===== src/rtl/io_pkg.sv =====
// io_pkg: shared constants and types for the input-port FIFO.
// Contents:
//   IO_DATA_W     - width of a switch word (32)
//   IO_FIFO_DEPTH - default FIFO depth (4)
//   IO_DB_CYCLES  - default debounce stability window in cycles (16)
//   io_word_t     - one switch word
package io_pkg;
    localparam int IO_DATA_W     = 32;
    localparam int IO_FIFO_DEPTH = 4;
    localparam int IO_DB_CYCLES  = 16;
    typedef logic [IO_DATA_W-1:0] io_word_t;
endpackage


===== src/rtl/io_debounce.sv =====
// io_debounce: level filter that follows its input only after it has held a new value
// for DB_CYCLES consecutive cycles; any return to the current level restarts the count.
// Ports:
//   clk  - clock, rising edge
//   rst  - synchronous active-high reset (level and counter cleared to 0)
//   i_d  - synchronized input level
//   o_q  - filtered level
module io_debounce
    import io_pkg::*;
#(
    parameter int DB_CYCLES = IO_DB_CYCLES
)(
    input  logic clk,
    input  logic rst,
    input  logic i_d,
    output logic o_q
);
    localparam int CW = $clog2(DB_CYCLES + 1);

    logic [CW-1:0] r_cnt;
    logic          r_q;

    always_ff @(posedge clk) begin
        if (rst) begin
            r_q   <= 1'b0;
            r_cnt <= '0;
        end else if (i_d == r_q) begin
            r_cnt <= '0;
        end else if (r_cnt == CW'(DB_CYCLES - 1)) begin
            r_q   <= i_d;
            r_cnt <= '0;
        end else begin
            r_cnt <= r_cnt + 1'b1;
        end
    end

    assign o_q = r_q;
endmodule


===== src/rtl/io_in_port.sv =====
// io_in_port: captures the switch word on each filtered button press into a show-ahead FIFO
// read by the IO interface.
// Ports:
//   clk        - clock, rising edge
//   rst        - synchronous active-high reset
//   sw         - raw switch word
//   btn        - raw asynchronous "data valid" button
//   rd_ack     - one-cycle pulse: IO interface consumed data_input
//   data_input - FIFO head word (0 when empty)
//   is_ready   - FIFO non-empty
//   overflow   - sticky: a capture was dropped because the FIFO was full
//   count      - FIFO occupancy
// Configuration: define IO_IN_DEBOUNCE_EN to insert the io_debounce filter after the
// synchronizer; otherwise the synchronizer output is used directly and DB_CYCLES is unused.
module io_in_port
    import io_pkg::*;
#(
    parameter int DEPTH     = IO_FIFO_DEPTH,
    parameter int DB_CYCLES = IO_DB_CYCLES
)(
    input  logic                   clk,
    input  logic                   rst,
    input  logic [IO_DATA_W-1:0]   sw,
    input  logic                   btn,
    input  logic                   rd_ack,
    output logic [IO_DATA_W-1:0]   data_input,
    output logic                   is_ready,
    output logic                   overflow,
    output logic [$clog2(DEPTH):0] count
);
    localparam int AW = $clog2(DEPTH);

    if (DEPTH < 2 || DEPTH > 16 || (DEPTH & (DEPTH - 1)) != 0 || DB_CYCLES < 1) begin : g_bad_param
        $error("io_in_port: DEPTH must be a power of two in 2..16 and DB_CYCLES >= 1");
    end

    io_word_t      r_mem [DEPTH];
    logic [AW-1:0] r_wp, r_rp;
    logic [AW:0]   r_count;
    logic [1:0]    r_sync, r_vld;
    logic          r_armed, r_prev, r_ovf;
    logic          w_filt, w_push, w_pop, w_full, w_wr;

`ifdef IO_IN_DEBOUNCE_EN
    io_debounce #(.DB_CYCLES(DB_CYCLES)) u_db (
        .clk (clk),
        .rst (rst),
        .i_d (r_sync[1]),
        .o_q (w_filt)
    );
`else
    assign w_filt = r_sync[1];
`endif

    // Reset clears the synchronizer, so a button held through reset would look like a fresh
    // press once the pipeline refills. Edges are only accepted after a genuine post-reset
    // low has been seen (r_vld marks when the synchronizer holds post-reset samples).
    assign w_push = r_armed && w_filt && !r_prev;
    assign w_full = r_count == (AW+1)'(DEPTH);
    assign w_pop  = rd_ack && r_count != '0;
    // A simultaneous pop frees the slot, so a push into a full FIFO still succeeds.
    assign w_wr   = w_push && (!w_full || w_pop);

    always_ff @(posedge clk) begin
        if (rst) begin
            r_sync  <= '0;
            r_vld   <= '0;
            r_armed <= 1'b0;
            r_prev  <= 1'b0;
            r_wp    <= '0;
            r_rp    <= '0;
            r_count <= '0;
            r_ovf   <= 1'b0;
        end else begin
            r_sync  <= {r_sync[0], btn};
            r_vld   <= {r_vld[0], 1'b1};
            r_armed <= r_armed || (r_vld[1] && !r_sync[1]);
            r_prev  <= w_filt;
            if (w_wr) r_wp <= r_wp + 1'b1;
            if (w_pop) r_rp <= r_rp + 1'b1;
            r_count <= r_count + (AW+1)'(w_wr) - (AW+1)'(w_pop);
            if (w_push && !w_wr) r_ovf <= 1'b1;
        end
    end

    always_ff @(posedge clk) begin
        if (!rst && w_wr) r_mem[r_wp] <= sw;
    end

    assign data_input = (r_count != '0) ? r_mem[r_rp] : '0;
    assign is_ready   = r_count != '0;
    assign overflow   = r_ovf;
    assign count      = r_count;
endmodule


===== config.mk =====
export PLATFORM = asap7
export DESIGN_NAME = io_in_port
export DESIGN_NICKNAME = d
export VERILOG_FILES = /design/src/rtl/io_pkg.sv /design/src/rtl/io_debounce.sv /design/src/rtl/io_in_port.sv
export SDC_FILE = /design/constraint.sdc
export NUM_CORES = 1
export LEC_CHECK = 0
export ABC_AREA = 1
export BUFFER_PORTS_ARGS = -buffer_cell BUFx2_ASAP7_75t_R
export CAP_MARGIN = 10
export CORE_ASPECT_RATIO = 0.75
export CORE_MARGIN = 2
export CORE_UTILIZATION = 40
export CORNER = TC
export CTS_BUF_LIST = BUFx4_ASAP7_75t_R BUFx8_ASAP7_75t_R
export DETAILED_ROUTE_END_ITERATION = 10
export HOLD_SLACK_MARGIN = 3.0
export SYNTH_ARGS = -nofsm -noshare
export SYNTH_HDL_FRONTEND = slang
export SYNTH_SLANG_ARGS = --single-unit

===== constraint.sdc =====
# times in ps, capacitances in fF
create_clock -name clk -period 240 [get_ports clk]
set_input_delay 48 -clock clk [delete_from_list [all_inputs] [get_ports clk]]
set_output_delay 48 -clock clk [all_outputs]
set_load 2 [all_outputs]

# Word-level counts from Yosys, hierarchy flattened
# Memories as Yosys holds them, arrays and structs flattened. A register that Yosys moved wholly into a read port is not among the register bits.
# Cells that the tools add are included.
# word_totals
ff_bits	14
ram_bits	128
mem_count	1
wordCells	36
output_inout_bits	37
# memory_table
memory	words	word_bits	rd	rd_clocked_by_memory_dff	write_ports	line_no	text
r_mem	4	32	1	1	1	io_in_port.sv:37	io_word_t r_mem [DEPTH];
# op_classes
n_reduce_logical	15
n_mux	6
add_sub_neg	4
eq_ne	1
# ops
operator	n
$mux 32	1
$logic_and 1x1->1	7
$logic_not 1->1	5
$add 2x1->2 const B	2
$mux 2	2
$add 3x1->3	1
$eq 3x3->1 const B	1
$mux 1	3
$reduce_bool 3->1	1
$sub 3x1->3	1
$logic_or 1x1->1	2

# Depth between registers and ports, before layout
# Gate-level depths: netlist of run 1.
# depth
depth_word	7
depth_mapped	9
mapped_depth_nobuf	9

# Worst setup path after synthesis of run 1
# OpenSTA, ideal clock, no wires.
# synth_path
kind	register to register
startpoint	reg r_count[1], in the netlist count[1]
endpoint	reg r_count[1], in the netlist count[1]
stages_incl_launch_ff	8
setup_ps	21.2
t_required_ps	218.8
path_slack_ps	-34.3
period_less_slack_ps	274.3
n_path_buf	0
arrival_time_ps	253.1
path_cell_list	DFFHQNx1 -> AND2x4 -> NAND2x2 -> NAND2x1 -> XNOR2x2 -> NOR2x1 -> FAx1 -> NOR2x1
# synth_between
elab_chain_cells	6
word_cells_on_any_way	8
cone_classes	add/sub (2); eq/ne (1); reduce/logical (5)
# synth_rtl
item	line_no	text
from (decl)	io_in_port.sv:39	logic [AW:0] r_count;
from (signal assigned)	io_in_port.sv:81	r_count <= r_count + (AW+1)'(w_wr) - (AW+1)'(w_pop);
$eq 3x3->1 / $reduce_bool 3->1 (equally long branches)	io_in_port.sv:59, io_in_port.sv:60	
$logic_not 1->1 / $logic_and 1x1->1 (equally long branches)	io_in_port.sv:62, io_in_port.sv:60	
$logic_or 1x1->1	io_in_port.sv:62	assign w_wr = w_push && (!w_full || w_pop);
$logic_and 1x1->1	io_in_port.sv:62	
$add 3x1->3	io_in_port.sv:81	
$sub 3x1->3 *	io_in_port.sv:81	
# Every way passes the cells marked *; elsewhere a longest branch is shown, timed or not.
# A chain may end at the register's enable or synchronous reset.

==> impl_results.md, run 1 <==
- Crit path time final: around 340 ps
- Final period util: 1.41
- Avg Synthesized Cell Area: 0.122 µm²
- Post-synth net total: 930
- Max Clk Rate: 2950 MHz
- CTS tree: built
- Initial Utilization: 0.409
- Hold WC Path Type: in -> reg
- Net count, final: roughly 1100
- Data arrival time of the worst path: between 200 and 300 ps
- Share of post-route cells with drive strength above 1: 0.277
- First-pass iteration count of the detailed router: 6
- CTS max path bufs: 2
- # DRC: 0
- Total clock sinks: 144
- First-pass GRT wire length: between 3 and 4 mm
- Netlist Area Pre-Place: 109 µm²
- Final design utilization: 0.518
- Die ar.: roughly 420 µm²
- CTS H-tree lvls: 4
- Tot Pwr: 2.60 mW
- Seq cells post-synth: ~140
- RSZ-0062 raised after global routing: yes
- Layout area overhead: 26.5%
- Failing checks: setup timing
- N_diodes: 0
- Die H: about 18 µm
- Final hold vios: 0
- Yosys warns: 1
- Vias in the first global route: 7317
- Worst-skew pair later-pin latency: 79 ps
- Drt total wl: 2.67 mm
- Placement Rows: 52
- GPL Wtd Cong: roughly 0.54
- I/O pin count: 73
- CP required: 192 ps
- Clk slew on worst S/H paths: between 15 and 20 ps
- Worst Setup Start Kind: flop
- Area of the core: around 270 µm²
- GRT Total Usage: 0.0716
- Drt first-iter violations: 143
- Synth top area cells: DFFHQNx1 38%, AO21x1 18%, NAND2x1 10%
- Largest net degree at the start of global routing: 53
- Final HPWL DP: 1.61 mm
- Die X: 23.1 µm
- PortBufs: 72
- Reg2Reg Setup Slack: -48 ps
- Clock tree root driver cell: BUFx4
- Worst-Margin Slew: between 100 and 150 ps
- Post-place setup slack: -16.3 ps
- TNS Setup: -7755 ps
- Average wire per standard cell: 2.29 µm
- Worst Setup Path Type: reg -> out
- Slew headroom: 0.616
- Post-synth cell types: 28
- Synth top area share: 0.384
- Max-slew violations: 0
- Largest fanout on the critical path: 48
- Grt total ovfl: 0
- Mapped Cells: approximately 890
- TritonCTS buffer count: 17
- Sequential-to-total area share from yosys stat: 0.384
- Detail-routed via count per cell: 7.05
- Critical path endpoint category: output port
- Via count: a little over 8000
- Min Hold Slack: slightly above 9 ps
- Routed Antenna Nets: 0
- Commonest non-fill, non-tap cells in the layout: 225 x AO21x1, 140 x DFFHQNx1, 131 x NAND2x1
- Final setup vio count: 166
- Status: complete, but fails checks
- Commonest non-fill, non-tap cell in the layout: AO21x1
- Max cap viols: 0
- Setup ws final: -98.9 ps
- Post-synth top area cell: DFFHQNx1
- VDD IR max: 6.87 mV
- Pleak: 150 nW
- Power per cell area: 18800 mW/mm²
- Max Clock Skew: 4.72 ps
per-layer routing:
metal	routed length [µm]	vias up	GRT usage	share of wire
M4	252	50	0.0235	0.094
M3	1210	436	0.129	0.45
M1	-	3269	-	-
M7	0	-	0	0
M6	0	0	0	0
M2	1160	4467	0.182	0.43
M5	51	0	0.0157	0.019
cells by family after synthesis:
logic type,synth area share
fa+ha+maj,0.00187
simple gates,0.259
flops,0.384
buf+inv,0.0913
compound gates,0.259
xor+xnor,0.00441
repair_timing:
item | CTS | global route
setup buffers | 8 | 28
hold endpoints to repair | 33 | 0
pin swaps | 2 | 45
resized for setup | 47 | 113
setup endpoints to repair | 159 | 167
hold buffers | 34 | 0
gates cloned | 3 | 21
worst max-delay path, cell delays in order (launching register included):
cell,delay [ps]
DFFHQNx2,71
BUFx12f,35
BUFx3,34
AO21x1,27
AOI21x1,13
BUFx2,25
report_power, final:
group          switching, mW  leakage, nW  internal, mW
Sequential            0.0457         31.7         0.844
Clock                  0.260         5.24         0.290
Combinational          0.585          113         0.573
cell usage after synthesis:
| cell type | number |
|---|---|
| NOR2x1 | 17 |
| AO21x1 | 225 |
| INVx1 | 78 |
| OAI21x1 | 35 |
| NAND2x1 | 131 |
| NAND2x2 | 2 |
| OR3x1 | 97 |
| AND2x2 | 4 |
| NOR3x1 | 1 |
| BUFx4f | 3 |
| FAx1 | 1 |
| NAND3x1 | 32 |
| NAND3x2 | 2 |
| INVx2 | 1 |
| BUFx2 | 56 |
| BUFx3 | 9 |
| OA21x2 | 5 |
| AOI21x1 | 34 |
| DFFHQNx1 | 144 |
| AND2x4 | 1 |
| XNOR2x2 | 2 |
| INVx3 | 1 |
| INVx4 | 1 |
| INVx5 | 1 |
| BUFx6f | 7 |
| AND3x1 | 1 |
| NOR2x2 | 1 |
| XOR2x2 | 1 |
state kept, by name, summed over array words and instances (netlist names), named ones only:
| name | flops |
|---|---|
| r_mem | 128 |
| count | 3 |
| r_rp | 2 |
| r_sync | 2 |
| r_vld | 2 |
| r_wp | 2 |
| overflow | 1 |
| r_armed | 1 |
| r_prev | 1 |
final cells by class:
type                            count  area [µm²]
Timing Repair Buffer              216        26.0
Inverter                           82        3.97
Tap cell                          104        3.03
Clock inverter                      7       0.467
Clock buffer                       22        3.56
Fill cell                        1363         129
Multi-Input combinational cell    592        59.1
Sequential cell                   144        42.0
worst paths after layout:
check,from,end,cells after the start
setup / recovery,flop,data_input[4],5
setup reg to reg,count[0]$_SDFF_PP0_,r_mem[2][2]$_DFFE_PP_,10
hold / removal,rst,r_vld[0]$_DFF_P_,3
hold reg to reg,r_vld[0]$_DFF_P_,r_vld[1]$_SDFF_PP0_,1
per-stage QoR:
| step | cell area, µm² | cells |
|---|---|---|
| 6_report | 138 | 1167 |
| 5_1_grt | 138 | 1167 |
| 4_1_cts | 128 | 1126 |
| 3_5_place_dp | 118 | 1052 |
| 3_3_place_gp | 118 | 1052 |
| 2_1_floorplan | 111 | 893 |
No activity file was read; power rests on OpenSTA's default activity.
==> inputs of run 2 (changes only) <==
Settings changed: ABC_AREA 1 to default.
==> run 2 against run 1 <==
Effect of this change:
- the run still ends with setup timing unresolved
- cell count decreased by 8.0%
- clock skew increased by 0.88 ps
- hold slack lost 2.6 ps
- flip-flop and latch count is the same
- wire length decreased by 3.6%
- critical path depth is 1 higher
- clock power grew 12%
- clock-buffer cell count is 5 lower
- sequential power decreased by 3.8%
- global-route usage up 0.88 points
- largest cell class unchanged
==> impl_results.md, run 2 <==
- Die ar.: 388 µm² (was 423 µm²)
- I/O pin count: 73 (unchanged)
- Critical path endpoint category: output port (unchanged)
- Vias in the first global route: 6797 (was 7317)
- Critical path's top delay family: buffers and inverters (unchanged)
- Worst Setup Path Type: reg -> out (unchanged)
- Switching power total: 754 µW (was 890 µW)
- Tot Pwr: 2.31 mW (was 2.60 mW)
- Final-layout fill cell count: 1221 (was 1363)
- CP required: 192 ps (about the same)
- Mapped Cells: 809 (was 893)
- Reg power frac: 0.370 (was 0.343)
- Grt total ovfl: 0 (unchanged)
- TritonCTS buffer count: 17 (unchanged)
- FF-to-FF Start: count[1]$_SDFF_PP0_ (was count[0]$_SDFF_PP0_)
- Slowest stage delay, CP: 73 ps (was 71 ps)
- CTS max path bufs: 2 (unchanged)
- Slew headroom: 0.825 (was 0.616)
- Netlist Area Pre-Place: 98.2 µm² (was 109 µm²)
- Total clock sinks: 144 (unchanged)
- Clock network power share: 0.266 (was 0.212)
- Hold WC Path Type: in -> reg (unchanged)
- VDD IR max: 5.74 mV (was 6.87 mV)
- Final design utilization: 0.531 (was 0.518)
- HP Start: sw[27] (was rst)
- Sequential-to-total area share from yosys stat: 0.428 (was 0.384)
- M3 WL post-DR: 1.10 mm (was 1.21 mm)
- First-pass iteration count of the detailed router: 5 (was 6)
- Worst-path cell chain: BUFx6f, BUFx6f, NAND2x1, OA211x2, OA21x2, BUFx2 (was BUFx12f, BUFx3, AO21x1, AOI21x1, BUFx2)
- GRT Total Usage: 0.0805 (was 0.0716)
- WL M2: 1.13 mm (was 1.16 mm)
- Slowest stage cell on the critical path: DFFHQNx3 (was DFFHQNx2)
- Via count: 7750 (was 8222)
- Area of the core: 239 µm² (was 267 µm²)
- Max Clk Rate: 2860 MHz (was 2950 MHz)
- Detail-routed via count per cell: 7.22 (was 7.05)
- Cell with the most instances after synthesis: DFFHQNx1 (was AO21x1)
- Number of flip-flops in the largest register: 128 (unchanged)
- Avg Synthesized Cell Area: 0.121 µm² (was 0.122 µm²)
- RSZ-0062 raised after global routing: yes (unchanged)
- Pleak: 146 nW (was 150 nW)
- Share of post-route cells with drive strength above 1: 0.450 (was 0.277)
- Final period util: 1.46 (was 1.41)
- Power per cell area: 18200 mW/mm² (was 18800 mW/mm²)
- Clock tree root driver cell: BUFx4 (unchanged)
- # DRC: 0 (unchanged)
- Synth top area share: 0.428 (was 0.384)
- Die H: 17.6 µm (was 18.3 µm)
- Reg with most FFs: r_mem (unchanged)
- Synth cell count leaders: 144 x DFFHQNx1, 139 x INVx1, 100 x OA21x2 (was 225 x AO21x1, 144 x DFFHQNx1, 131 x NAND2x1)
- Worst-skew pair later-pin latency: 80 ps (was 79 ps)
- Drt first-iter violations: 183 (was 143)
- Final setup vio count: 170 (was 166)
- Max-slew violations: 0 (unchanged)
- Seq cells post-synth: 144 (unchanged)
- Drt total wl: 2.58 mm (was 2.67 mm)
- First-pass GRT wire length: 3.86 mm (was 3.89 mm)
- Final hold vios: 0 (unchanged)
- Largest fanout on the critical path: 16 (was 48)
- N_diodes: 0 (unchanged)
- Placement Rows: 49 (was 52)
- Worst Setup Start Kind: flop (unchanged)
- Sw Ratio: 0.326 (was 0.343)
- Most frequent CP cell: BUFx6f
- Synth top area cells: DFFHQNx1 43%, OA21x2 10%, OA211x2 7.6% (was DFFHQNx1 38%, AO21x1 18%, NAND2x1 10%)
- GPL Wtd Cong: 0.521 (was 0.537)
- Layout area overhead: 29.2% (was 26.5%)
- Internal: 1.56 mW (was 1.71 mW)
- Ys async rst share: 0 (unchanged)
- Min Hold Slack: 6.56 ps (was 9.11 ps)
- Routed Antenna Nets: 0 (unchanged)
- Worst path bufs/invs: 3 (unchanged)
- Reg2Reg Setup Slack: -77 ps (was -48 ps)
- Initial Utilization: 0.411 (was 0.409)
- Post-synth top area cell: DFFHQNx1 (unchanged)
- Data arrival time of the worst path: 302 ps (was 291 ps)
- Status: complete, but fails checks (unchanged)
- Worst-Margin Slew: 55.9 ps (was 123 ps)
- Failing checks: setup timing (unchanged)
- CTS H-tree lvls: 4 (unchanged)
- Final HPWL DP: 1.42 mm (was 1.61 mm)
- Comb power frac: 0.364 (was 0.446)
- Crit path time final: 350 ps (was 339 ps)
- CTS tree: built (unchanged)
- PortBufs: 72 (unchanged)
- Average wire per standard cell: 2.40 µm (was 2.29 µm)
- Largest net degree at the start of global routing: 33 (was 53)
- Commonest non-fill, non-tap cell in the layout: DFFHQNx1 (was AO21x1)
- Net count, final: 1000 (was 1090)
- Post-synth cell types: 26 (was 28)
- Clk slew on worst S/H paths: 19 ps (was 17 ps)
- Max cap viols: 0 (unchanged)
- Post-place setup slack: -51.5 ps (was -16.3 ps)
- Die X: 22.1 µm (was 23.1 µm)
- Most used DFF post-synth: DFFHQNx1 (unchanged)
- Yosys warns: 1 (unchanged)
- Post-synth net total: 846 (was 930)
- Setup ws final: -110 ps (was -98.9 ps)
- M4 WL: 300 µm (was 252 µm)
- Commonest non-fill, non-tap cells in the layout: 142 x DFFHQNx1, 136 x INVx1, 100 x OA21x2 (was 225 x AO21x1, 140 x DFFHQNx1, 131 x NAND2x1)
- Max Clock Skew: 5.61 ps (was 4.72 ps)
- TNS Setup: -10720 ps (was -7755 ps)
run 2: changes by cell type in the layout (fill, tap and decap cells not counted), sizes merged, moves of 23 or more:
cell / before / now
NAND2: 133 / 68
AO21: 225 / 65
AOI21: 34 / 2
INV: 89 / 150
AND3: 1 / 68
OR3: 97 / 67
BUF: 238 / 215
OAI21: 35 / 1
OA211: 0 / 64
OA21: 5 / 100
NAND3: 34 / 1
run 2: area by class of cell:
class                           instances  area [µm²]  area share
Inverter                              139        6.18      0.0488
Tap cell                               98        2.86      0.0225
Multi-Input combinational cell        463        45.8       0.361
Sequential cell                       144        42.0       0.332
Timing Repair Buffer                  198        24.5       0.193
Clock inverter                         15        2.57      0.0202
Clock buffer                           17        2.90      0.0229
run 2: final timing paths:
path,to,cells past startpoint
worst max-delay path,data_input[27],6
worst min-delay path,r_mem[1][27]$_DFFE_PP_,3
worst max register to register,count[2]$_SDFF_PP0_,10
worst min register to register,r_vld[1]$_SDFF_PP0_,1
run 2: cells by family after synthesis:
group	Yosys count	share of synthesized area
compound gates	234	0.247
flops	144	0.428
simple gates	223	0.201
fa+ha+maj	1	0.00208
buf+inv	202	0.114
xor+xnor	5	0.00817
run 2: power groups by stage:
| stage | sequential, mW | combinational, mW | clock, mW |
|---|---|---|---|
| 3_3_place_gp | 0.882 | 0.660 | 0 |
| 2_1_floorplan | 0.880 | 0.488 | 0 |
| 5_1_grt | 0.859 | 0.882 | 0.641 |
| 4_1_cts | 0.856 | 0.819 | 0.617 |
| 3_5_place_dp | 0.883 | 0.662 | 0 |
| 6_report | 0.856 | 0.841 | 0.616 |
run 2: through the flow:
step / cell area, µm² / instances
2_1_floorplan: 99.3 / 809
3_3_place_gp: 106 / 963
3_5_place_dp: 106 / 963
4_1_cts: 125 / 1063
5_1_grt: 127 / 1074
6_report: 127 / 1074
run 2: worst register-to-register path, delay by kind of cell (launching register included):
family,cells,stage delay (ps)
compound gates,2,47
xor+xnor,2,70
fa+ha+maj,1,25
buf+inv,2,39
flops,1,66
simple gates,3,62
run 2: repair_timing:
action	4_1_cts	5_1_grt
setup buffers	24	10
setup endpoints to repair	171	171
gates cloned	30	2
resized for setup	178	32
hold buffers	14	8
pin swaps	24	26
hold endpoints to repair	21	12
run 2: per-layer routing:
layer	share of wire	vias up	track usage
M1	-	2980	-
M7	0	-	0
M3	0.43	497	0.146
M2	0.44	4220	0.206
M5	0.019	0	0.0137
M4	0.12	53	0.0263
M6	0	0	0
==> inputs of run 3 (changes only) <==
Settings changed: CELL_PAD_IN_SITES_DETAIL_PLACEMENT from default to 1, CELL_PAD_IN_SITES_GLOBAL_PLACEMENT from default to 2, CORE_UTILIZATION 40 to 36, PLACE_DENSITY_LB_ADDON from default to 0.1.
==> run 3 against run 2 <==
Effect of this change:
- the flow still finishes with violations (setup timing)
- global-route usage is 0.25 points higher
- register-to-register slack gained 2 ps
- clock skew grew 0.56 ps
- via count grew 2.7%
- non-clock buffer count up 13
- largest power group is now combinational logic
==> impl_results.md, run 3 (synthesis results as in run 2) <==
- Status: complete, but fails checks (unchanged)
- Failing checks: setup timing (unchanged)
- Die ar.: 422 µm² (was 388 µm²)
- Max Clock Skew: 6.17 ps (was 5.61 ps)
- Vias in the first global route: 7414 (was 6797)
- M4 usage: 0.0264 (was 0.0263)
- Clock tree root driver cell: BUFx4 (unchanged)
- GR Util M2: 0.197 (was 0.206)
- Crit path time final: 359 ps (was 350 ps)
- Clk slew on worst S/H paths: 18 ps (was 19 ps)
- GRT Max-Usage Layer: M2 (unchanged)
- Hold WC Path Type: in -> reg (unchanged)
- Commonest non-fill, non-tap cell in the layout: DFFHQNx1 (unchanged)
- CTS max path bufs: 2 (unchanged)
- Worst-skew pair later-pin latency: 82 ps (was 80 ps)
- N_diodes: 0 (unchanged)
- Slew headroom: 0.816 (was 0.825)
- Critical path's top delay family: flip-flops (was buffers and inverters)
- Largest net degree at the start of global routing: 33 (unchanged)
- VDD IR max: 5.24 mV (was 5.74 mV)
- Placement Rows: 52 (was 49)
- Reg with most FFs: r_mem (unchanged)
- Most frequent CP cell: BUFx6f (unchanged)
- GPL Wtd Cong: 0.529 (was 0.521)
- Initial Utilization: 0.368 (was 0.411)
- Number of flip-flops in the largest register: 128 (unchanged)
- TNS Setup: -11555 ps (was -10720 ps)
- # DRC: 0 (unchanged)
- Slowest stage cell on the critical path: DFFHQNx3 (unchanged)
- Setup ws final: -119 ps (was -110 ps)
- Average wire per standard cell: 2.71 µm (was 2.40 µm)
- Min Hold Slack: 6.25 ps (was 6.56 ps)
- Max-slew violations: 0 (unchanged)
- Tot Pwr: 2.30 mW (was 2.31 mW)
- Total clock sinks: 144 (unchanged)
- Max Clk Rate: 2790 MHz (was 2860 MHz)
- CTS H-tree lvls: 4 (unchanged)
- Share of post-route cells with drive strength above 1: 0.465 (was 0.450)
- Drt first-iter violations: 173 (was 183)
- Worst Setup Path Type: reg -> out (unchanged)
- Max cap viols: 0 (unchanged)
- Grt total ovfl: 0 (unchanged)
- Die X: 23.1 µm (was 22.1 µm)
- Worst Setup Start Kind: flop (unchanged)
- First-pass iteration count of the detailed router: 4 (was 5)
- Slowest stage delay, CP: 77 ps (was 73 ps)
- Worst-Margin Slew: 58.8 ps (was 55.9 ps)
- TritonCTS buffer count: 17 (unchanged)
- CTS tree: built (unchanged)
- Critical path endpoint category: output port (unchanged)
- Drt total wl: 2.96 mm (was 2.58 mm)
- Final-layout fill cell count: 1745 (was 1221)
- Commonest non-fill, non-tap cells in the layout: 142 x DFFHQNx1, 136 x INVx1, 100 x OA21x2 (unchanged)
- Final setup vio count: 170 (unchanged)
- Largest fanout on the critical path: 8 (was 16)
- GRT M3 Usage: 0.162 (was 0.146)
- Pleak: 156 nW (was 146 nW)
- Reg2Reg Setup Slack: -75 ps (was -77 ps)
- CP required: 192 ps (about the same)
- Final period util: 1.49 (was 1.46)
- Die H: 18.3 µm (was 17.6 µm)
- I/O pin count: 73 (unchanged)
- First-pass GRT wire length: 4.33 mm (was 3.86 mm)
- Worst path bufs/invs: 3 (unchanged)
- Routed Antenna Nets: 0 (unchanged)
- RSZ-0062 raised after global routing: yes (unchanged)
- Data arrival time of the worst path: 311 ps (was 302 ps)
- Final HPWL DP: 1.60 mm (was 1.42 mm)
- Area of the core: 267 µm² (was 239 µm²)
- Power per cell area: 17800 mW/mm² (was 18200 mW/mm²)
- GRT Total Usage: 0.0830 (was 0.0805)
- Detail-routed via count per cell: 7.28 (was 7.22)
- Worst-path cell chain: BUFx6f, BUFx12f, NAND2x2, OA211x2, OA21x2, BUFx6f (was BUFx6f, BUFx6f, NAND2x1, OA211x2, OA21x2, BUFx2)
- Net count, final: 1013 (was 1000)
- Final hold vios: 0 (unchanged)
- Layout area overhead: 31.7% (was 29.2%)
- Via count: 7962 (was 7750)
- PortBufs: 72 (unchanged)
[run 3: cell types whose count changed in the layout (fill, tap and decap cells not counted), moves of 2 or more]
cell	delta
BUFx2	-8
NAND2x2	+8
NAND2x1	-8
BUFx16f	+2
BUFx12f	+2
CKINVDCx5p33	-3
BUFx6f	+14
BUFx10	+3
INVx6	-3
INVx8	-4
INVx2	+2
INVx5	+5
INVx3	+2
BUFx3	+2
[run 3: worst paths after layout]
check                                     startpoint                     to  depth (start not counted)
worst min register to register  r_sync[0]$_SDFF_PP0_   r_sync[1]$_SDFF_PP0_                          1
worst max-delay path                            flop          data_input[5]                          6
worst min-delay path                           sw[4]  r_mem[0][4]$_DFFE_PP_                          3
worst max register to register   count[0]$_SDFF_PP0_    count[2]$_SDFF_PP0_                          9
[run 3: layout make-up]
class                           instances  area [µm²]  share of cell area
Multi-Input combinational cell        463        46.2               0.357
Sequential cell                       144        42.0               0.325
Timing Repair Buffer                  211        27.7               0.214
Inverter                              139        6.18              0.0478
Clock buffer                           19        3.11              0.0240
Tap cell                              104        3.03              0.0235
Clock inverter                         13        1.09             0.00846
[run 3: metrics by stage]
step | setup slack [ps] | instances | cell area [µm²] | util
floorplan | -83.8 | 809 | 99.3 | -
global placement | -49.1 | 969 | 107 | 0.401
detailed placement | -53.8 | 969 | 107 | 0.401
CTS | -120 | 1077 | 126 | 0.474
global route | -130 | 1093 | 129 | 0.485
finish | -119 | 1093 | 129 | 0.485
[run 3: worst min-delay path, cell delays in order]
cell	delay (ps)
BUFx2	19
AND3x1	16
AO21x1	17
[run 3: layer usage]
layer / wire, µm / up-vias
M7: 0 / -
M6: 0 / 0
M5: 65 / 0
M4: 235 / 64
M3: 1390 / 370
M2: 1270 / 4522
M1: - / 3006
[run 3: power by group]
| part | internal (mW) | leakage, nW | total, mW | switching [mW] |
|---|---|---|---|---|
| Clock | 0.271 | 5.43 | 0.569 | 0.298 |
| Combinational | 0.491 | 118 | 0.872 | 0.381 |
| Sequential | 0.813 | 32.7 | 0.861 | 0.0481 |
| Total | 1.57 | 156 | 2.30 | 0.728 |
[run 3: what timing repair did]
item                                   CTS  global route
setup buffers                           31            12
gates cloned                            34             3
hold buffers                            12            11
endpoints found under the hold margin   15            16
pin swaps                               58            35
setup endpoints to repair              169           171
gates resized for setup                187            53
